$ cat config.mk
export PLATFORM = asap7
export DESIGN_NAME = hv_wdg_rsp_ctrl_flat
export DESIGN_NICKNAME = d
export VERILOG_FILES = /design/src/rtl/hv_wdg_rsp_ctrl_if.sv /design/src/rtl/hv_wdg_rsp_ctrl.sv /design/src/flat_wrapper.sv
export SDC_FILE = /design/constraint.sdc
export NUM_CORES = 1
export LEC_CHECK = 0
export BUFFER_PORTS_ARGS = -buffer_cell BUFx2_ASAP7_75t_R
export CORE_ASPECT_RATIO = 0.7
export CORE_MARGIN = 1.2
export CORE_UTILIZATION = 65
export CORNER = TC
export CTS_CLUSTER_DIAMETER = 5
export DETAILED_ROUTE_END_ITERATION = 12
export PLACE_DENSITY = 0.93
export SKIP_CTS_REPAIR_TIMING = 1
export SLEW_MARGIN = 5
export SYNTH_ARGS = -nofsm -noshare
export SYNTH_HDL_FRONTEND = slang
export SYNTH_SLANG_ARGS = --single-unit
$ cat constraint.sdc
# times in ps, capacitances in fF
create_clock -name i_clk -period 533 [get_ports i_clk]
set_input_delay 53.3 -clock i_clk [delete_from_list [all_inputs] [get_ports i_clk]]
set_output_delay 53.3 -clock i_clk [all_outputs]
set_load 1 [all_outputs]
$ cat src/rtl/hv_wdg_rsp_ctrl_if.sv
// Signal bundle between the HV watchdog response controller and its OWT rx/tx neighbours.
// The slave modport is the controller side; the master modport drives the frames and the ack.
interface hv_wdg_rsp_ctrl_if;
  logic       i_wdg_en;
  logic       i_owt_rx_frm_vld;
  logic       i_owt_rx_frm_is_wdg;
  logic       i_owt_rx_frm_crc_err;
  logic [1:0] i_wdgtmo_config;
  logic       o_wdg_owt_tx_rsp_req;
  logic       i_owt_tx_wdg_rsp_ack;
  logic [1:0] o_wdg_rsp_status;
  logic       o_wdg_lv_lost;
  logic       o_wdg_crc_err_alarm;
  logic       o_wdg_rsp_ovr;
  logic       o_wdg_tx_stall;

  modport slave (
    input  i_wdg_en, i_owt_rx_frm_vld, i_owt_rx_frm_is_wdg, i_owt_rx_frm_crc_err,
           i_wdgtmo_config, i_owt_tx_wdg_rsp_ack,
    output o_wdg_owt_tx_rsp_req, o_wdg_rsp_status, o_wdg_lv_lost,
           o_wdg_crc_err_alarm, o_wdg_rsp_ovr, o_wdg_tx_stall
  );

  modport master (
    output i_wdg_en, i_owt_rx_frm_vld, i_owt_rx_frm_is_wdg, i_owt_rx_frm_crc_err,
           i_wdgtmo_config, i_owt_tx_wdg_rsp_ack,
    input  o_wdg_owt_tx_rsp_req, o_wdg_rsp_status, o_wdg_lv_lost,
           o_wdg_crc_err_alarm, o_wdg_rsp_ovr, o_wdg_tx_stall
  );
endinterface

$ cat src/rtl/hv_wdg_rsp_ctrl.sv
// HV-side watchdog responder: answers LV refresh frames over OWT, tracks LV loss and CRC errors.
// Optional tx-ack timeout enabled by defining HV_WDG_RSP_ACK_TMO_EN.
module hv_wdg_rsp_ctrl #(
    parameter int WDG_CNT_W   = 16,
    parameter int WDG_TMO_TH0 = 1000,
    parameter int WDG_TMO_TH1 = 2000,
    parameter int WDG_TMO_TH2 = 4000,
    parameter int WDG_TMO_TH3 = 8000,
    parameter int RSP_GAP     = 4,
    parameter int CRC_ERR_TH  = 3,
    parameter int ACK_TMO_TH  = 64
) (
    input logic              i_clk,
    input logic              i_rst,
    hv_wdg_rsp_ctrl_if.slave bus
);

    localparam int CRC_W = $clog2(CRC_ERR_TH + 1);
    localparam logic [WDG_CNT_W-1:0] TMO_LIM0 = WDG_CNT_W'(WDG_TMO_TH0 - 1);
    localparam logic [WDG_CNT_W-1:0] TMO_LIM1 = WDG_CNT_W'(WDG_TMO_TH1 - 1);
    localparam logic [WDG_CNT_W-1:0] TMO_LIM2 = WDG_CNT_W'(WDG_TMO_TH2 - 1);
    localparam logic [WDG_CNT_W-1:0] TMO_LIM3 = WDG_CNT_W'(WDG_TMO_TH3 - 1);
    localparam logic [WDG_CNT_W-1:0] GAP_LAST = WDG_CNT_W'(RSP_GAP - 1);
    localparam logic [CRC_W-1:0]     CRC_SAT  = CRC_W'(CRC_ERR_TH);

    typedef enum logic [1:0] {S_IDLE, S_GAP, S_REQ} state_t;

    state_t               state_q, state_n;
    logic [WDG_CNT_W-1:0] gap_cnt_q, gap_cnt_n;
    logic [WDG_CNT_W-1:0] tmo_cnt_q, tmo_lim;
    logic [CRC_W-1:0]     crc_cnt_q, crc_cnt_n;
    logic                 pend_q, pend_n;
    logic                 req_q, ovr_q, ovr_n, capture;
    logic                 lv_lost_q, alarm_q, lv_seen_q, crc_seen_q;
    logic [1:0]           status_q;
    logic                 en, good, bad, tmo_hit;

    assign en      = bus.i_wdg_en;
    assign good    = en & bus.i_owt_rx_frm_vld & bus.i_owt_rx_frm_is_wdg & ~bus.i_owt_rx_frm_crc_err;
    assign bad     = en & bus.i_owt_rx_frm_vld & bus.i_owt_rx_frm_crc_err;
    assign tmo_hit = (tmo_cnt_q >= tmo_lim);

    always_comb begin
        tmo_lim = TMO_LIM0;
        case (bus.i_wdgtmo_config)
            2'd1:    tmo_lim = TMO_LIM1;
            2'd2:    tmo_lim = TMO_LIM2;
            2'd3:    tmo_lim = TMO_LIM3;
            default: tmo_lim = TMO_LIM0;
        endcase
    end

    always_comb begin
        crc_cnt_n = crc_cnt_q;
        if (good)
            crc_cnt_n = '0;
        else if (bad && crc_cnt_q != CRC_SAT)
            crc_cnt_n = crc_cnt_q + CRC_W'(1);
    end

`ifdef HV_WDG_RSP_ACK_TMO_EN
    localparam logic [WDG_CNT_W-1:0] ACK_LAST = WDG_CNT_W'(ACK_TMO_TH - 1);
    logic [WDG_CNT_W-1:0] ack_cnt_q, ack_cnt_n;
    logic                 stall_q, stall_n;
`endif

    always_comb begin
        state_n   = state_q;
        gap_cnt_n = gap_cnt_q;
        pend_n    = pend_q;
        capture   = 1'b0;
        ovr_n     = good & pend_q;
`ifdef HV_WDG_RSP_ACK_TMO_EN
        ack_cnt_n = ack_cnt_q;
        stall_n   = 1'b0;
`endif
        if (!en) begin
            state_n   = S_IDLE;
            gap_cnt_n = '0;
            pend_n    = 1'b0;
            ovr_n     = 1'b0;
`ifdef HV_WDG_RSP_ACK_TMO_EN
            ack_cnt_n = '0;
`endif
        end else begin
            case (state_q)
                S_IDLE: begin
                    // A parked frame is served first; a new frame arriving now is the overflow case.
                    if (pend_q) begin
                        state_n   = S_GAP;
                        gap_cnt_n = '0;
                        pend_n    = 1'b0;
                    end else if (good) begin
                        state_n   = S_GAP;
                        gap_cnt_n = '0;
                    end
                end
                S_GAP: begin
                    if (good && !pend_q) pend_n = 1'b1;
                    if (gap_cnt_q == GAP_LAST) begin
                        state_n = S_REQ;
                        capture = 1'b1;
`ifdef HV_WDG_RSP_ACK_TMO_EN
                        ack_cnt_n = '0;
`endif
                    end else begin
                        gap_cnt_n = gap_cnt_q + WDG_CNT_W'(1);
                    end
                end
                S_REQ: begin
                    if (good && !pend_q) pend_n = 1'b1;
                    if (bus.i_owt_tx_wdg_rsp_ack) begin
                        state_n = S_IDLE;
`ifdef HV_WDG_RSP_ACK_TMO_EN
                    end else if (ack_cnt_q == ACK_LAST) begin
                        state_n = S_IDLE;
                        stall_n = 1'b1;
                    end else begin
                        ack_cnt_n = ack_cnt_q + WDG_CNT_W'(1);
`endif
                    end
                end
                default: state_n = S_IDLE;
            endcase
        end
    end

    always_ff @(posedge i_clk or posedge i_rst) begin
        if (i_rst) begin
            state_q   <= S_IDLE;
            gap_cnt_q <= '0;
            pend_q    <= 1'b0;
            req_q     <= 1'b0;
            ovr_q     <= 1'b0;
        end else begin
            state_q   <= state_n;
            gap_cnt_q <= gap_cnt_n;
            pend_q    <= pend_n;
            req_q     <= (state_n == S_REQ);
            ovr_q     <= ovr_n;
        end
    end

`ifdef HV_WDG_RSP_ACK_TMO_EN
    always_ff @(posedge i_clk or posedge i_rst) begin
        if (i_rst) begin
            ack_cnt_q <= '0;
            stall_q   <= 1'b0;
        end else begin
            ack_cnt_q <= ack_cnt_n;
            stall_q   <= stall_n;
        end
    end
    assign bus.o_wdg_tx_stall = stall_q;
`else
    assign bus.o_wdg_tx_stall = 1'b0;
`endif

    // Seen-latches snapshot the conditions for the payload, since lv_lost itself
    // clears on the very frame that triggers the response.
    always_ff @(posedge i_clk or posedge i_rst) begin
        if (i_rst) begin
            tmo_cnt_q  <= '0;
            lv_lost_q  <= 1'b0;
            crc_cnt_q  <= '0;
            alarm_q    <= 1'b0;
            lv_seen_q  <= 1'b0;
            crc_seen_q <= 1'b0;
            status_q   <= 2'b00;
        end else if (!en) begin
            tmo_cnt_q  <= '0;
            lv_lost_q  <= 1'b0;
            crc_cnt_q  <= '0;
            alarm_q    <= 1'b0;
            lv_seen_q  <= 1'b0;
            crc_seen_q <= 1'b0;
            status_q   <= 2'b00;
        end else begin
            if (good)
                tmo_cnt_q <= '0;
            else if (!tmo_hit)
                tmo_cnt_q <= tmo_cnt_q + WDG_CNT_W'(1);
            if (good)
                lv_lost_q <= 1'b0;
            else if (tmo_hit)
                lv_lost_q <= 1'b1;
            crc_cnt_q  <= crc_cnt_n;
            alarm_q    <= (crc_cnt_n == CRC_SAT);
            lv_seen_q  <= (lv_seen_q & ~capture) | lv_lost_q;
            crc_seen_q <= (crc_seen_q & ~capture) | bad;
            if (capture)
                status_q <= {lv_seen_q, crc_seen_q};
        end
    end

    assign bus.o_wdg_owt_tx_rsp_req = req_q;
    assign bus.o_wdg_rsp_status     = status_q;
    assign bus.o_wdg_lv_lost        = lv_lost_q;
    assign bus.o_wdg_crc_err_alarm  = alarm_q;
    assign bus.o_wdg_rsp_ovr        = ovr_q;

endmodule

$ cat src/flat_wrapper.sv
// flat-port wrapper written by rule: the top's interface ports become plain ports
module hv_wdg_rsp_ctrl_flat 
#(
    parameter int WDG_CNT_W   = 16,
    parameter int WDG_TMO_TH0 = 1000,
    parameter int WDG_TMO_TH1 = 2000,
    parameter int WDG_TMO_TH2 = 4000,
    parameter int WDG_TMO_TH3 = 8000,
    parameter int RSP_GAP     = 4,
    parameter int CRC_ERR_TH  = 3,
    parameter int ACK_TMO_TH  = 64
)
  (i_clk, i_rst, bus_i_wdg_en, bus_i_owt_rx_frm_vld, bus_i_owt_rx_frm_is_wdg, bus_i_owt_rx_frm_crc_err, bus_i_wdgtmo_config, bus_i_owt_tx_wdg_rsp_ack, bus_o_wdg_owt_tx_rsp_req, bus_o_wdg_rsp_status, bus_o_wdg_lv_lost, bus_o_wdg_crc_err_alarm, bus_o_wdg_rsp_ovr, bus_o_wdg_tx_stall);
  hv_wdg_rsp_ctrl_if bus_i ();
  input logic i_clk;
  input logic i_rst;
  input wire logic [$bits(bus_i.i_wdg_en)-1:0] bus_i_wdg_en;
  input wire logic [$bits(bus_i.i_owt_rx_frm_vld)-1:0] bus_i_owt_rx_frm_vld;
  input wire logic [$bits(bus_i.i_owt_rx_frm_is_wdg)-1:0] bus_i_owt_rx_frm_is_wdg;
  input wire logic [$bits(bus_i.i_owt_rx_frm_crc_err)-1:0] bus_i_owt_rx_frm_crc_err;
  input wire logic [$bits(bus_i.i_wdgtmo_config)-1:0] bus_i_wdgtmo_config;
  input wire logic [$bits(bus_i.i_owt_tx_wdg_rsp_ack)-1:0] bus_i_owt_tx_wdg_rsp_ack;
  output wire logic [$bits(bus_i.o_wdg_owt_tx_rsp_req)-1:0] bus_o_wdg_owt_tx_rsp_req;
  output wire logic [$bits(bus_i.o_wdg_rsp_status)-1:0] bus_o_wdg_rsp_status;
  output wire logic [$bits(bus_i.o_wdg_lv_lost)-1:0] bus_o_wdg_lv_lost;
  output wire logic [$bits(bus_i.o_wdg_crc_err_alarm)-1:0] bus_o_wdg_crc_err_alarm;
  output wire logic [$bits(bus_i.o_wdg_rsp_ovr)-1:0] bus_o_wdg_rsp_ovr;
  output wire logic [$bits(bus_i.o_wdg_tx_stall)-1:0] bus_o_wdg_tx_stall;
  assign bus_i.i_wdg_en = bus_i_wdg_en;
  assign bus_i.i_owt_rx_frm_vld = bus_i_owt_rx_frm_vld;
  assign bus_i.i_owt_rx_frm_is_wdg = bus_i_owt_rx_frm_is_wdg;
  assign bus_i.i_owt_rx_frm_crc_err = bus_i_owt_rx_frm_crc_err;
  assign bus_i.i_wdgtmo_config = bus_i_wdgtmo_config;
  assign bus_i.i_owt_tx_wdg_rsp_ack = bus_i_owt_tx_wdg_rsp_ack;
  assign bus_o_wdg_owt_tx_rsp_req = bus_i.o_wdg_owt_tx_rsp_req;
  assign bus_o_wdg_rsp_status = bus_i.o_wdg_rsp_status;
  assign bus_o_wdg_lv_lost = bus_i.o_wdg_lv_lost;
  assign bus_o_wdg_crc_err_alarm = bus_i.o_wdg_crc_err_alarm;
  assign bus_o_wdg_rsp_ovr = bus_i.o_wdg_rsp_ovr;
  assign bus_o_wdg_tx_stall = bus_i.o_wdg_tx_stall;
  hv_wdg_rsp_ctrl #(.WDG_CNT_W(WDG_CNT_W), .WDG_TMO_TH0(WDG_TMO_TH0), .WDG_TMO_TH1(WDG_TMO_TH1), .WDG_TMO_TH2(WDG_TMO_TH2), .WDG_TMO_TH3(WDG_TMO_TH3), .RSP_GAP(RSP_GAP), .CRC_ERR_TH(CRC_ERR_TH), .ACK_TMO_TH(ACK_TMO_TH)) u_core (.i_clk(i_clk), .i_rst(i_rst), .bus(bus_i));
endmodule
* Yosys cells after proc, flatten, opt, wreduce, memory -nomap -nowiden
Cells that the tools add are included.
** Storage, ports and cells
- Flip-flop bits (word level) :: 45
- Logic and storage cells :: 84
- Input bits :: 9
** Operators by class
- Add/sub/neg operators :: 3
- Bitwise operators :: 11
- Magnitude comparators :: 1
- Reduce and logical (&&, ||, !) cells :: 7
- Multiplexer cells :: 33
- Eq/ne operators :: 17
** Operators with widths (count)
- $mux W16 :: 7
- $pmux W13 S3 :: 1
- $add A16 B1 Y16 const B :: 2
- $pmux W16 S2 :: 1
- $mux W2 :: 10
- $eq A16 B2 Y1 const B :: 1
- $ge A16 B13 Y1 :: 1
- $mux W1 :: 12
- $eq A2 B2 Y1 const B :: 5
- $ne A3 B2 Y1 const B :: 3
- $and A1 B1 Y1 :: 7
- $ne A3 B1 Y1 const B :: 2
- $pmux W2 S3 :: 1
- $eq A2 B1 Y1 const B :: 2
- $ne A4 B2 Y1 const B :: 1
- $ne A3 B3 Y1 const B :: 1
- $reduce_and A3 Y1 :: 1
- $add A2 B1 Y2 const B :: 1
- $logic_and A1 B1 Y1 :: 2
- $logic_not A2 Y1 :: 1
- $ne A2 B1 Y1 const B :: 1
- $ne A2 B2 Y1 const B :: 1
- $not A1 Y1 :: 2
- $or A1 B1 Y1 :: 2
- 4 further kinds :: 4

* Longest topological paths before layout
Gate-level depths: netlist of the first run.
- Word-level depth :: 8
- Mapped depth :: 8

* Least setup slack after synthesis of the first run
OpenSTA, ideal clock, no wires.
- Path kind :: reg-to-reg
- Start point :: register u_core.tmo_cnt_q[0]
- End point :: register u_core.tmo_cnt_q[4]
- Period minus slack after synthesis :: 329.7 ps
- Data arrival time :: 301.7 ps
- Path slack :: 203.3 ps
- Cell stages (with the launch flop) :: 8
- Path buffers :: 1
- Setup time :: 28.0 ps
- Cells stage by stage :: DFFASRHQNx1 OR3x2 OR5x1 OA21x2 AND4x2 BUFx6f OR5x1 NAND3x1
** On the way
- Word-level cells in the longest chain between the ends :: 4
- Elaborated cells between the ends (all ways) :: 6
** RTL lines
- from (decl) :: RTL line hv_wdg_rsp_ctrl.sv:30 : logic [WDG_CNT_W-1:0] tmo_cnt_q, tmo_lim;
- from (signal assigned) :: RTL line hv_wdg_rsp_ctrl.sv:182 : tmo_cnt_q <= tmo_cnt_q + WDG_CNT_W'(1);
- $add A16 B1 Y16 :: RTL line hv_wdg_rsp_ctrl.sv:182
- $mux W16 :: RTL line hv_wdg_rsp_ctrl.sv:181 : else if (!tmo_hit)
- $mux W16 :: RTL line hv_wdg_rsp_ctrl.sv:179 : if (good)
- $mux W16 :: RTL line hv_wdg_rsp_ctrl.sv:170 : end else if (!en) begin
Several ways; a longest one is shown, not always the timed one. The select of a mux whose other input is x is not followed.
A chain may end at the register's enable or synchronous reset.

* Final worst setup path of the first run
- Start point :: register u_core.tmo_cnt_q[0]
- End point :: register u_core.tmo_cnt_q[2]
Same word-level chain as after synthesis.

==> run_results.csv, run 1 <==
group,metric,value,unit
timing,worst_pin_slew,143,ps
synthesis,synth.top_cells.by_count,"44 x DFFASRHQNx1, 38 x INVx1, 26 x OR3x1, 19 x OAI21x1, 18 x AND3x1",
cells_and_area,nets,366,
critical_path,worstSetupEndpointType,"register",
synthesis,yosysMostFrequentCell,"DFFASRHQNx1",
cells_and_area,diodes,0,
critical_path,path_delay_family,"simple AND/OR/NAND/NOR gates",
place,place_ws,184,ps
clocking,cts_buffer_depth,2,
synthesis,async_flop_share,100,%
critical_path,path_buf_inv,0,
timing,maxSlewViolCount,0,
clocking,clockRootBuffer,"BUFx2",
floorplanning,dieWidth,12.1,um
timing,fin_ws,178,ps
timing,fin_skew,7.81,ps
floorplanning,start_util,68.4,%
route,avgViaCountPerCell,7.54,
clocking,h-tree-depth,2,
route,wl,743,um
critical_path,crit_chain,"OR3x2 > OR5x1 > OA21x2 > AO221x1 > NAND2x2 > OA211x2",
synthesis,syn_inst,312,
timing,hold_viol_final,0,
global_route,grt_overflow_total,0,
cells_and_area,nFillCells,302,
status,status,"finished, final reports clean",
critical_path,critPathRequiredTime,574,ps
cells_and_area,multiInputGateArea,22.4,um^2
timing,relSlewSlack,55.3,%
clocking,cts_buffers,5,
cells_and_area,syn_to_final_growth,7.91,%
critical_path,cp_max_fo,8,
global_route,grt_max_degree,45,
timing,rsz0062_at_grt,"false",
critical_path,worstSetupPathType,"reg2reg",
flow_run,cap_viol_max_count,0,
clocking,cts_sinks,44,
place,gp_congestion,0.572,
route,dr.pass1.iters,4,
critical_path,slowest_delay,85,ps
synthesis,ys_types,38,
synthesis,yosysTopAreaCellShare,39.2,%
synthesis,ys_warn_count,1,
min_path,min-delay-path-class,"in2reg",
synthesis,ys_ff_latch,44,
synthesis,netlist_area,42.6,um^2
timing,min_period_over_period,66.6,%
floorplanning,core-area,62.3,um^2
clocking,clock_latency,57,ps
pwr,vdd_drop_max,1.02,mV
critical_path,crit_arrival,396,ps
cells_and_area,drive_gt1_share,25.7,%
synthesis,synthTopCellsByArea,"DFFASRHQNx1 39%, OR3x1 5.3%, OAI21x1 5.2%, OA211x2 4.7%, INVx1 3.9%",
timing,max_freq,2820,MHz
cells_and_area,seq_area,16.7,um^2
synthesis,netlist.top_cell.by_area,"DFFASRHQNx1",
clocking,cts_tree,"done",
global_route,grt_pass1_vias,2521,
pwr,power.density,2650,mW/mm^2
global_route,grtUsageTotal,8.00,%
floorplanning,die_h,9.17,um
timing,fin_tns_setup,0,ps
floorplanning,num_rows,24,
floorplanning,ios,16,
global_route,grt_pass1_wl,1190,um
timing,setup-violations-final,0,
floorplanning,dieArea,111,um^2
route,dr_total_vias,3061,
timing,period_minus_slack,355,ps
clocking,clk_pin_slew,41,ps
synthesis,ys_dominant_reg_cell,"DFFASRHQNx1",
route,wire_per_inst,1.83,um
pwr,power.leakage,33.6,nW
place,io_buffer_count,14,
critical_path,cp_slowest_cell,"DFFASRHQNx1",
place,dp.final_hpwl,545,um
route,drc,0,
synthesis,synth_area_per_cell,0.136,um^2
route,first_iter_violations,83,
route,ant_nets,0,
critical_path,critPathLaunchType,"register",
synthesis,synth_seq_area_share,39.2,%
## kinds of logic after synthesis
kind of cell | share of synthesized area [%]
flip-flops | 39.2
other | 0.205
AND/OR/NAND/NOR | 27.4
XOR/XNOR | 1.54
buffers and inverters | 8.08
AO/OA/AOI/OAI | 23.6
## through the flow
step / instances / instance area, um^2 / utilization, % / hold slack, ps / total power [mW]
5_1_grt: 406 / 45.9 / 73.8 / 9.49 / 0.126
6_report: 406 / 45.9 / 73.8 / 13.7 / 0.122
3_3_place_gp: 398 / 45.2 / 72.6 / 60.0 / 0.0733
2_1_floorplan: 355 / 44.5 / - / 56.8 / 0.0716
4_1_cts: 406 / 45.9 / 73.8 / 13.0 / 0.122
3_5_place_dp: 398 / 45.2 / 72.6 / 60.4 / 0.0736
## path summary, 6_finish.rpt
check | start | cells past startpoint | slack (ps) | end
min in group asynchronous | i_rst | 3 | 28 | u_core.tmo_cnt_q[4]
max in group asynchronous | i_rst | 3 | 460 | u_core.gap_cnt_q[10]
setup / recovery | u_core.tmo_cnt_q[0] | 6 | 178 | u_core.tmo_cnt_q[2]
hold / removal | bus_i_owt_tx_wdg_rsp_ack | 3 | 14 | u_core.bus.o_wdg_owt_tx_rsp_req
setup reg to reg | u_core.tmo_cnt_q[0] | 6 | 178 | u_core.tmo_cnt_q[2]
hold reg to reg | u_core.tmo_cnt_q[15] | 1 | 60 | u_core.tmo_cnt_q[15]
## routing by layer
metal | vias up | track usage, % | wire length, um
M1 | 1150 | - | -
M2 | 1655 | 21.5 | 282
M3 | 242 | 14.2 | 349
M4 | 14 | 1.88 | 101
M5 | 0 | 1.51 | 10
M6 | 0 | 0 | 0
M7 | - | 0 | 0
## layout make-up
| type | count | share of cell area, % |
|---|---|---|
| Tap cell | 48 | 3.05 |
| Multi-Input combinational cell | 207 | 48.7 |
| Clock inverter | 1 | 0.190 |
| Clock buffer | 7 | 1.33 |
| Sequential cell | 44 | 36.3 |
| Timing Repair Buffer | 15 | 2.41 |
| Tie cell | 45 | 4.28 |
| Inverter | 39 | 3.74 |
## worst min-delay path: stages
cell and delay [ps]:
BUFx2 13, OR3x1 16, AOI21x1 9
## report_power, final
group | internal, mW | switching [mW] | leakage (nW) | total (mW)
combinational | 0.00484 | 0.0112 | 26.6 | 0.0161
sequential | 0.0546 | 0.00104 | 6.24 | 0.0556
clock | 0.0186 | 0.0314 | 0.750 | 0.0500
## placed cells by master (no fill, tap or decap), types with 14 or more instances in the layout
cell | netlist | layout
OR3x1 | 26 | 26
AND3x1 | 18 | 18
OA211x2 | 17 | 17
DFFASRHQNx1 | 44 | 44
OAI21x1 | 19 | 19
INVx1 | 38 | 38
TIEHIx1 | 1 | 44
BUFx2 | 10 | 20
AO21x1 | 14 | 14
## flip-flops by register name, indices dropped and copies added (netlist names), 2 cells and up
name                         cells
u_core.bus.o_wdg_rsp_status      2
u_core.crc_cnt_q                 2
u_core.gap_cnt_q                16
u_core.tmo_cnt_q                16
(Power assumes the default switching activity.)
==> run 2, diff against run 1 <==
--- a/config.mk
+++ b/config.mk
@@ -8,11 +8,11 @@
 export BUFFER_PORTS_ARGS = -buffer_cell BUFx2_ASAP7_75t_R
 export CORE_ASPECT_RATIO = 0.7
 export CORE_MARGIN = 1.2
-export CORE_UTILIZATION = 65
+export CORE_UTILIZATION = 61
 export CORNER = TC
 export CTS_CLUSTER_DIAMETER = 5
 export DETAILED_ROUTE_END_ITERATION = 12
-export PLACE_DENSITY = 0.93
+export PLACE_DENSITY = 0.88
 export SKIP_CTS_REPAIR_TIMING = 1
 export SLEW_MARGIN = 5
 export SYNTH_ARGS = -nofsm -noshare
==> constraint.sdc (replaced) <==
# times in ps, capacitances in fF
create_clock -name i_clk -period 330 [get_ports i_clk]
set_input_delay 33 -clock i_clk [delete_from_list [all_inputs] [get_ports i_clk]]
set_output_delay 33 -clock i_clk [all_outputs]
set_load 1 [all_outputs]
==> run 2 against run 1 <==
Net effect: sequential cell count unchanged; first-iteration DRC count rose by 14%; via count increased by 4.8%; global-route usage grew 0.38 points; hold slack worse by 5.6 ps; final area up 5.0%; die area increased by 5.0%; combinational power grew 82%; clock-buffer cell count is 1 lower; core utilization fell by 1.8 points; largest cell class unchanged.
==> run_results.csv, run 2 (synthesized netlist as in run 1, its figures left out) <==
group,metric,value,unit
status,status,"finished, final reports clean",
critical_path,crit_chain,"AND4x1 > INVx1 > AO21x1 > AO221x1 > NAND2x2 > OA211x2",
timing,worst_pin_slew,207,ps
cells_and_area,drive_gt1_share,30.8,%
floorplanning,ios,16,
pwr,power.leakage,38.5,nW
min_path,hold_path_depth,4,
critical_path,worstSetupEndpointType,"register",
clocking,cts_buffers,5,
critical_path,reg2reg_from,"u_core.tmo_cnt_q[7]",
critical_path,reg2reg_to,"u_core.tmo_cnt_q[2]",
floorplanning,dieArea,116,um^2
cells_and_area,diodes,0,
route,ant_nets,0,
critical_path,slowest_delay,95,ps
floorplanning,die_h,9.39,um
cells_and_area,syn_to_final_growth,13.3,%
timing,relSlewSlack,35.2,%
min_path,hold_start,"bus_i_owt_tx_wdg_rsp_ack",
critical_path,cp_max_fo,10,
route,dr.pass1.iters,4,
timing,hold_viol_final,0,
critical_path,critPathLaunchType,"register",
critical_path,rr_worst_depth,6,
cells_and_area,nets,391,
route,dr_total_vias,3207,
flow_run,cap_viol_max_count,0,
timing,period_minus_slack,324,ps
global_route,grt_overflow_total,0,
clocking,cts_buffer_depth,2,
min_path,hold_end,"u_core.bus.o_wdg_owt_tx_rsp_req",
route,avgViaCountPerCell,7.41,
critical_path,crit_arrival,363,ps
critical_path,critPathRequiredTime,369,ps
cells_and_area,stdcell_area,48.2,um^2
timing,fin_skew,6.00,ps
place,place_area,47.3,um^2
clocking,cts_tree,"done",
floorplanning,dieWidth,12.4,um
timing,fin_tns_setup,0,ps
clocking,clock_latency,56,ps
route,first_iter_violations,95,
route,wire_per_inst,1.82,um
min_path,min-delay-path-class,"in2reg",
place,dp.final_hpwl,581,um
critical_path,worstSetupPathType,"reg2reg",
timing,setup-violations-final,0,
pwr,power.density,4150,mW/mm^2
route,wl,789,um
place,io_buffer_count,14,
clocking,cts_sinks,44,
place,gp_congestion,0.568,
global_route,grt_pass1_vias,2874,
timing,maxSlewViolCount,0,
global_route,grt_pass1_wl,1290,um
clocking,h-tree-depth,2,
global_route,grtUsageTotal,8.38,%
floorplanning,start_util,63.5,%
timing,min_period_over_period,98.3,%
route,drc,0,
cells_and_area,largestRegisters,"u_core.gap_cnt_q x16, u_core.tmo_cnt_q x16",
timing,max_freq,3080,MHz
clocking,clockRootBuffer,"BUFx2",
floorplanning,num_rows,25,
global_route,grt_max_degree,45,
critical_path,rrSetupSlack,6,ps
critical_path,cp_slowest_cell,"DFFASRHQNx1",
clocking,clk_pin_slew,42,ps
floorplanning,core-area,67.1,um^2
cells_and_area,layout_common_cells,"44 x DFFASRHQNx1, 44 x TIEHIx1, 37 x INVx1",
pwr,vdd_drop_max,2.11,mV
timing,rsz0062_at_grt,"false",
-- run 2: cell count changes in the layout (fill, tap and decap cells not counted), sizes merged --
| cell | previous run | this run |
|---|---|---|
| BUF | 22 | 46 |
| INV | 40 | 41 |
-- run 2: how the worst max path moves through the flow --
| stage | slack [ps] | cells past startpoint | end | startpoint |
|---|---|---|---|---|
| finish | 6 | 6 | u_core.tmo_cnt_q[2] | u_core.tmo_cnt_q[7] |
| global route | 0.5 | 6 | u_core.tmo_cnt_q[2] | u_core.tmo_cnt_q[7] |
| CTS | 7 | 7 | u_core.tmo_cnt_q[12] | u_core.tmo_cnt_q[2] |
| detailed placement | 9 | 6 | u_core.tmo_cnt_q[2] | u_core.tmo_cnt_q[2] |
| global placement | 16 | 7 | u_core.tmo_cnt_q[4] | u_core.tmo_cnt_q[2] |
| floorplan | 0.3 | 7 | u_core.tmo_cnt_q[4] | u_core.tmo_cnt_q[0] |
-- run 2: worst max-delay path: cells and delay by family (launching register included) --
| kind | cells | cell delay [ps] |
|---|---|---|
| buf+inv | 1 | 8 |
| flops | 1 | 95 |
| simple gates | 2 | 80 |
| compound gates | 3 | 121 |
-- run 2: cell type report --
type	instances	area (um^2)
Tie cell	45	1.97
Tap cell	50	1.46
Multi-Input combinational cell	207	22.4
Timing Repair Buffer	40	3.32
Fill cell	351	18.8
Clock inverter	2	0.175
Clock buffer	6	0.539
Sequential cell	44	16.7
Inverter	39	1.74
-- run 2: routing by layer --
metal  up-vias  track usage, %  routed length [um]
M6           0               0                   0
M1        1200               -                   -
M5           0            1.76                  12
M3         243            15.9                 382
M4          14            2.25                  92
M2        1750            21.1                 301
M7           -               0                   0
-- run 2: through the flow --
stage                     hold WS (ps)  power [mW]  util [%]  instances  setup slack (ps)
after floorplan                   45.4       0.116         -        355             0.307
after global placement            60.4       0.120      70.5        422              16.4
after detailed placement          60.4       0.121      70.5        422              9.29
after CTS                        -8.71       0.200      71.6        430              7.25
after global routing              8.16       0.207      71.9        433             0.460
final                             8.13       0.200      71.9        433              5.56
-- run 2: where the power goes --
group / internal, mW / switching, mW / leakage (nW) / total (mW)
sequential: 0.0881 / 0.00100 / 6.24 / 0.0891
clock: 0.0289 / 0.0529 / 0.784 / 0.0818
combinational: 0.00989 / 0.0194 / 31.5 / 0.0293
==> run 3, diff against run 2 <==
--- a/config.mk
+++ b/config.mk
@@ -8,11 +8,12 @@
 export BUFFER_PORTS_ARGS = -buffer_cell BUFx2_ASAP7_75t_R
 export CORE_ASPECT_RATIO = 0.7
 export CORE_MARGIN = 1.2
-export CORE_UTILIZATION = 61
+export CORE_UTILIZATION = 63
 export CORNER = TC
+export CTS_BUF_LIST = BUFx4_ASAP7_75t_R BUFx8_ASAP7_75t_R
 export CTS_CLUSTER_DIAMETER = 5
 export DETAILED_ROUTE_END_ITERATION = 12
-export PLACE_DENSITY = 0.88
+export PLACE_DENSITY = 0.91
 export SKIP_CTS_REPAIR_TIMING = 1
 export SLEW_MARGIN = 5
 export SYNTH_ARGS = -nofsm -noshare
==> run 3 against run 2 <==
Net effect: first-iteration DRC count grew 20%; global-route usage grew 0.29 points; largest power group unchanged; maximum frequency grew 1.6%; sequential share of layout area grew 0.32 points; die area shrank 2.5%; sequential power grew 0.7%; critical endpoint is now u_core.tmo_cnt_q[12].
==> run_results.csv, run 3 (synthesized netlist as in run 1, its figures left out) <==
group,metric,value,unit
global_route,grt_overflow_total,0,
floorplanning,ios,16,
pwr,power.density,4240,mW/mm^2
critical_path,cp_max_fo,5,
route,first_iter_violations,114,
route,dr_total_vias,3246,
clocking,clk_pin_slew,27,ps
cells_and_area,nets,387,
cells_and_area,stdcell_area,47.8,um^2
timing,relSlewSlack,38.3,%
critical_path,worstSetupPathType,"reg2reg",
cells_and_area,drive_gt1_share,30.1,%
cells_and_area,final_cells,427,
critical_path,crit_arrival,360,ps
route,route.m3.wl,356,um
route,avgViaCountPerCell,7.60,
timing,maxSlewViolCount,0,
min_path,min-delay-path-class,"in2reg",
place,gp_congestion,0.575,
cells_and_area,diodes,0,
route,ant_nets,0,
clocking,cts_buffer_depth,2,
timing,period_minus_slack,319,ps
floorplanning,dieWidth,12.2,um
timing,worst_pin_slew,198,ps
timing,fin_tns_setup,0,ps
clocking,cts_sinks,44,
route,wl_m2,284,um
place,dp.final_hpwl,577,um
clocking,cts_tree,"done",
clocking,clock_latency,58,ps
flow_run,cap_viol_max_count,0,
cells_and_area,layout_common_cells,"44 x DFFASRHQNx1, 44 x TIEHIx1, 37 x INVx1",
route,dr.pass1.iters,6,
clocking,h-tree-depth,2,
floorplanning,core-area,63.3,um^2
timing,rsz0062_at_grt,"false",
clocking,clockRootBuffer,"BUFx4",
timing,max_freq,3130,MHz
route,drc,0,
pwr,power.leakage,37.7,nW
cells_and_area,syn_to_final_growth,12.3,%
critical_path,critPathLaunchType,"register",
clocking,cts_buffers,5,
floorplanning,num_rows,24,
route,wire_per_inst,1.85,um
timing,setup-violations-final,0,
timing,fin_ws,10.6,ps
pwr,vdd_drop_max,1.98,mV
route,m4_length,127,um
floorplanning,dieArea,113,um^2
timing,min_period_over_period,96.8,%
floorplanning,die_h,9.28,um
critical_path,critPathRequiredTime,370,ps
floorplanning,start_util,67.2,%
place,io_buffer_count,14,
timing,hold_viol_final,0,
place,dp_cells,416,
status,status,"finished, final reports clean",
global_route,grt_pass1_vias,2772,
place,place_area,46.8,um^2
global_route,grt_max_degree,45,
route,wl,788,um
timing,fin_skew,3.70,ps
global_route,grt_pass1_wl,1310,um
critical_path,worstSetupEndpointType,"register",
cells_and_area,largestRegisters,"u_core.gap_cnt_q x16, u_core.tmo_cnt_q x16",
global_route,grtUsageTotal,8.68,%
place,place_ws,6.73,ps
==> run 3: path summary, 6_finish.rpt <==
check | end | slack, ps | start | cells past startpoint
max | u_core.tmo_cnt_q[12] | 11 | u_core.tmo_cnt_q[4] | 6
min | u_core.bus.o_wdg_crc_err_alarm | 4 | bus_i_wdg_en | 2
max reg2reg | u_core.tmo_cnt_q[12] | 11 | u_core.tmo_cnt_q[4] | 6
min reg2reg | u_core.tmo_cnt_q[15] | 59 | u_core.tmo_cnt_q[15] | 1
max in group asynchronous | u_core.tmo_cnt_q[10] | 271 | i_rst | 2
min in group asynchronous | u_core.gap_cnt_q[15] | 14 | i_rst | 2
==> run 3: area by class of cell <==
cell class	instances	area, um^2
repair buffers	36	2.93
clock inverters	3	0.219
fillers	277	15.5
well taps	48	1.40
inverters	39	1.74
multi-input cells	207	22.4
flip-flops and latches	44	16.7
clock buffers	5	0.510
tie cells	45	1.97
==> run 3: where the power goes <==
part	switching (mW)	total, mW	internal, mW
clock network	0.0536	0.0849	0.0313
logic	0.0190	0.0282	0.00917
registers	0.00111	0.0897	0.0886
==> run 3: layer usage <==
| layer | vias up | track usage, % |
|---|---|---|
| M1 | 1193 | - |
| M2 | 1723 | 21.9 |
| M3 | 302 | 15.5 |
| M4 | 26 | 2.88 |
| M5 | 2 | 2.33 |
| M6 | 0 | 0 |
| M7 | - | 0 |
==> run 3: metrics by stage <==
step	power (mW)	hold WS, ps	util [%]
6_report	0.203	3.57	75.5
5_1_grt	0.210	2.27	75.5
4_1_cts	0.203	-4.92	75.1
3_5_place_dp	0.120	60.4	73.9
3_3_place_gp	0.120	59.7	73.9
2_1_floorplan	0.116	45.4	-
==> run 3: worst max-delay path, cell delays in order (launching register included) <==
cell         delay [ps]
DFFASRHQNx1          75
OR5x1                61
OR3x1                40
OR4x1                45
XNOR2x1              24
OR4x1                42
NAND2x1              15
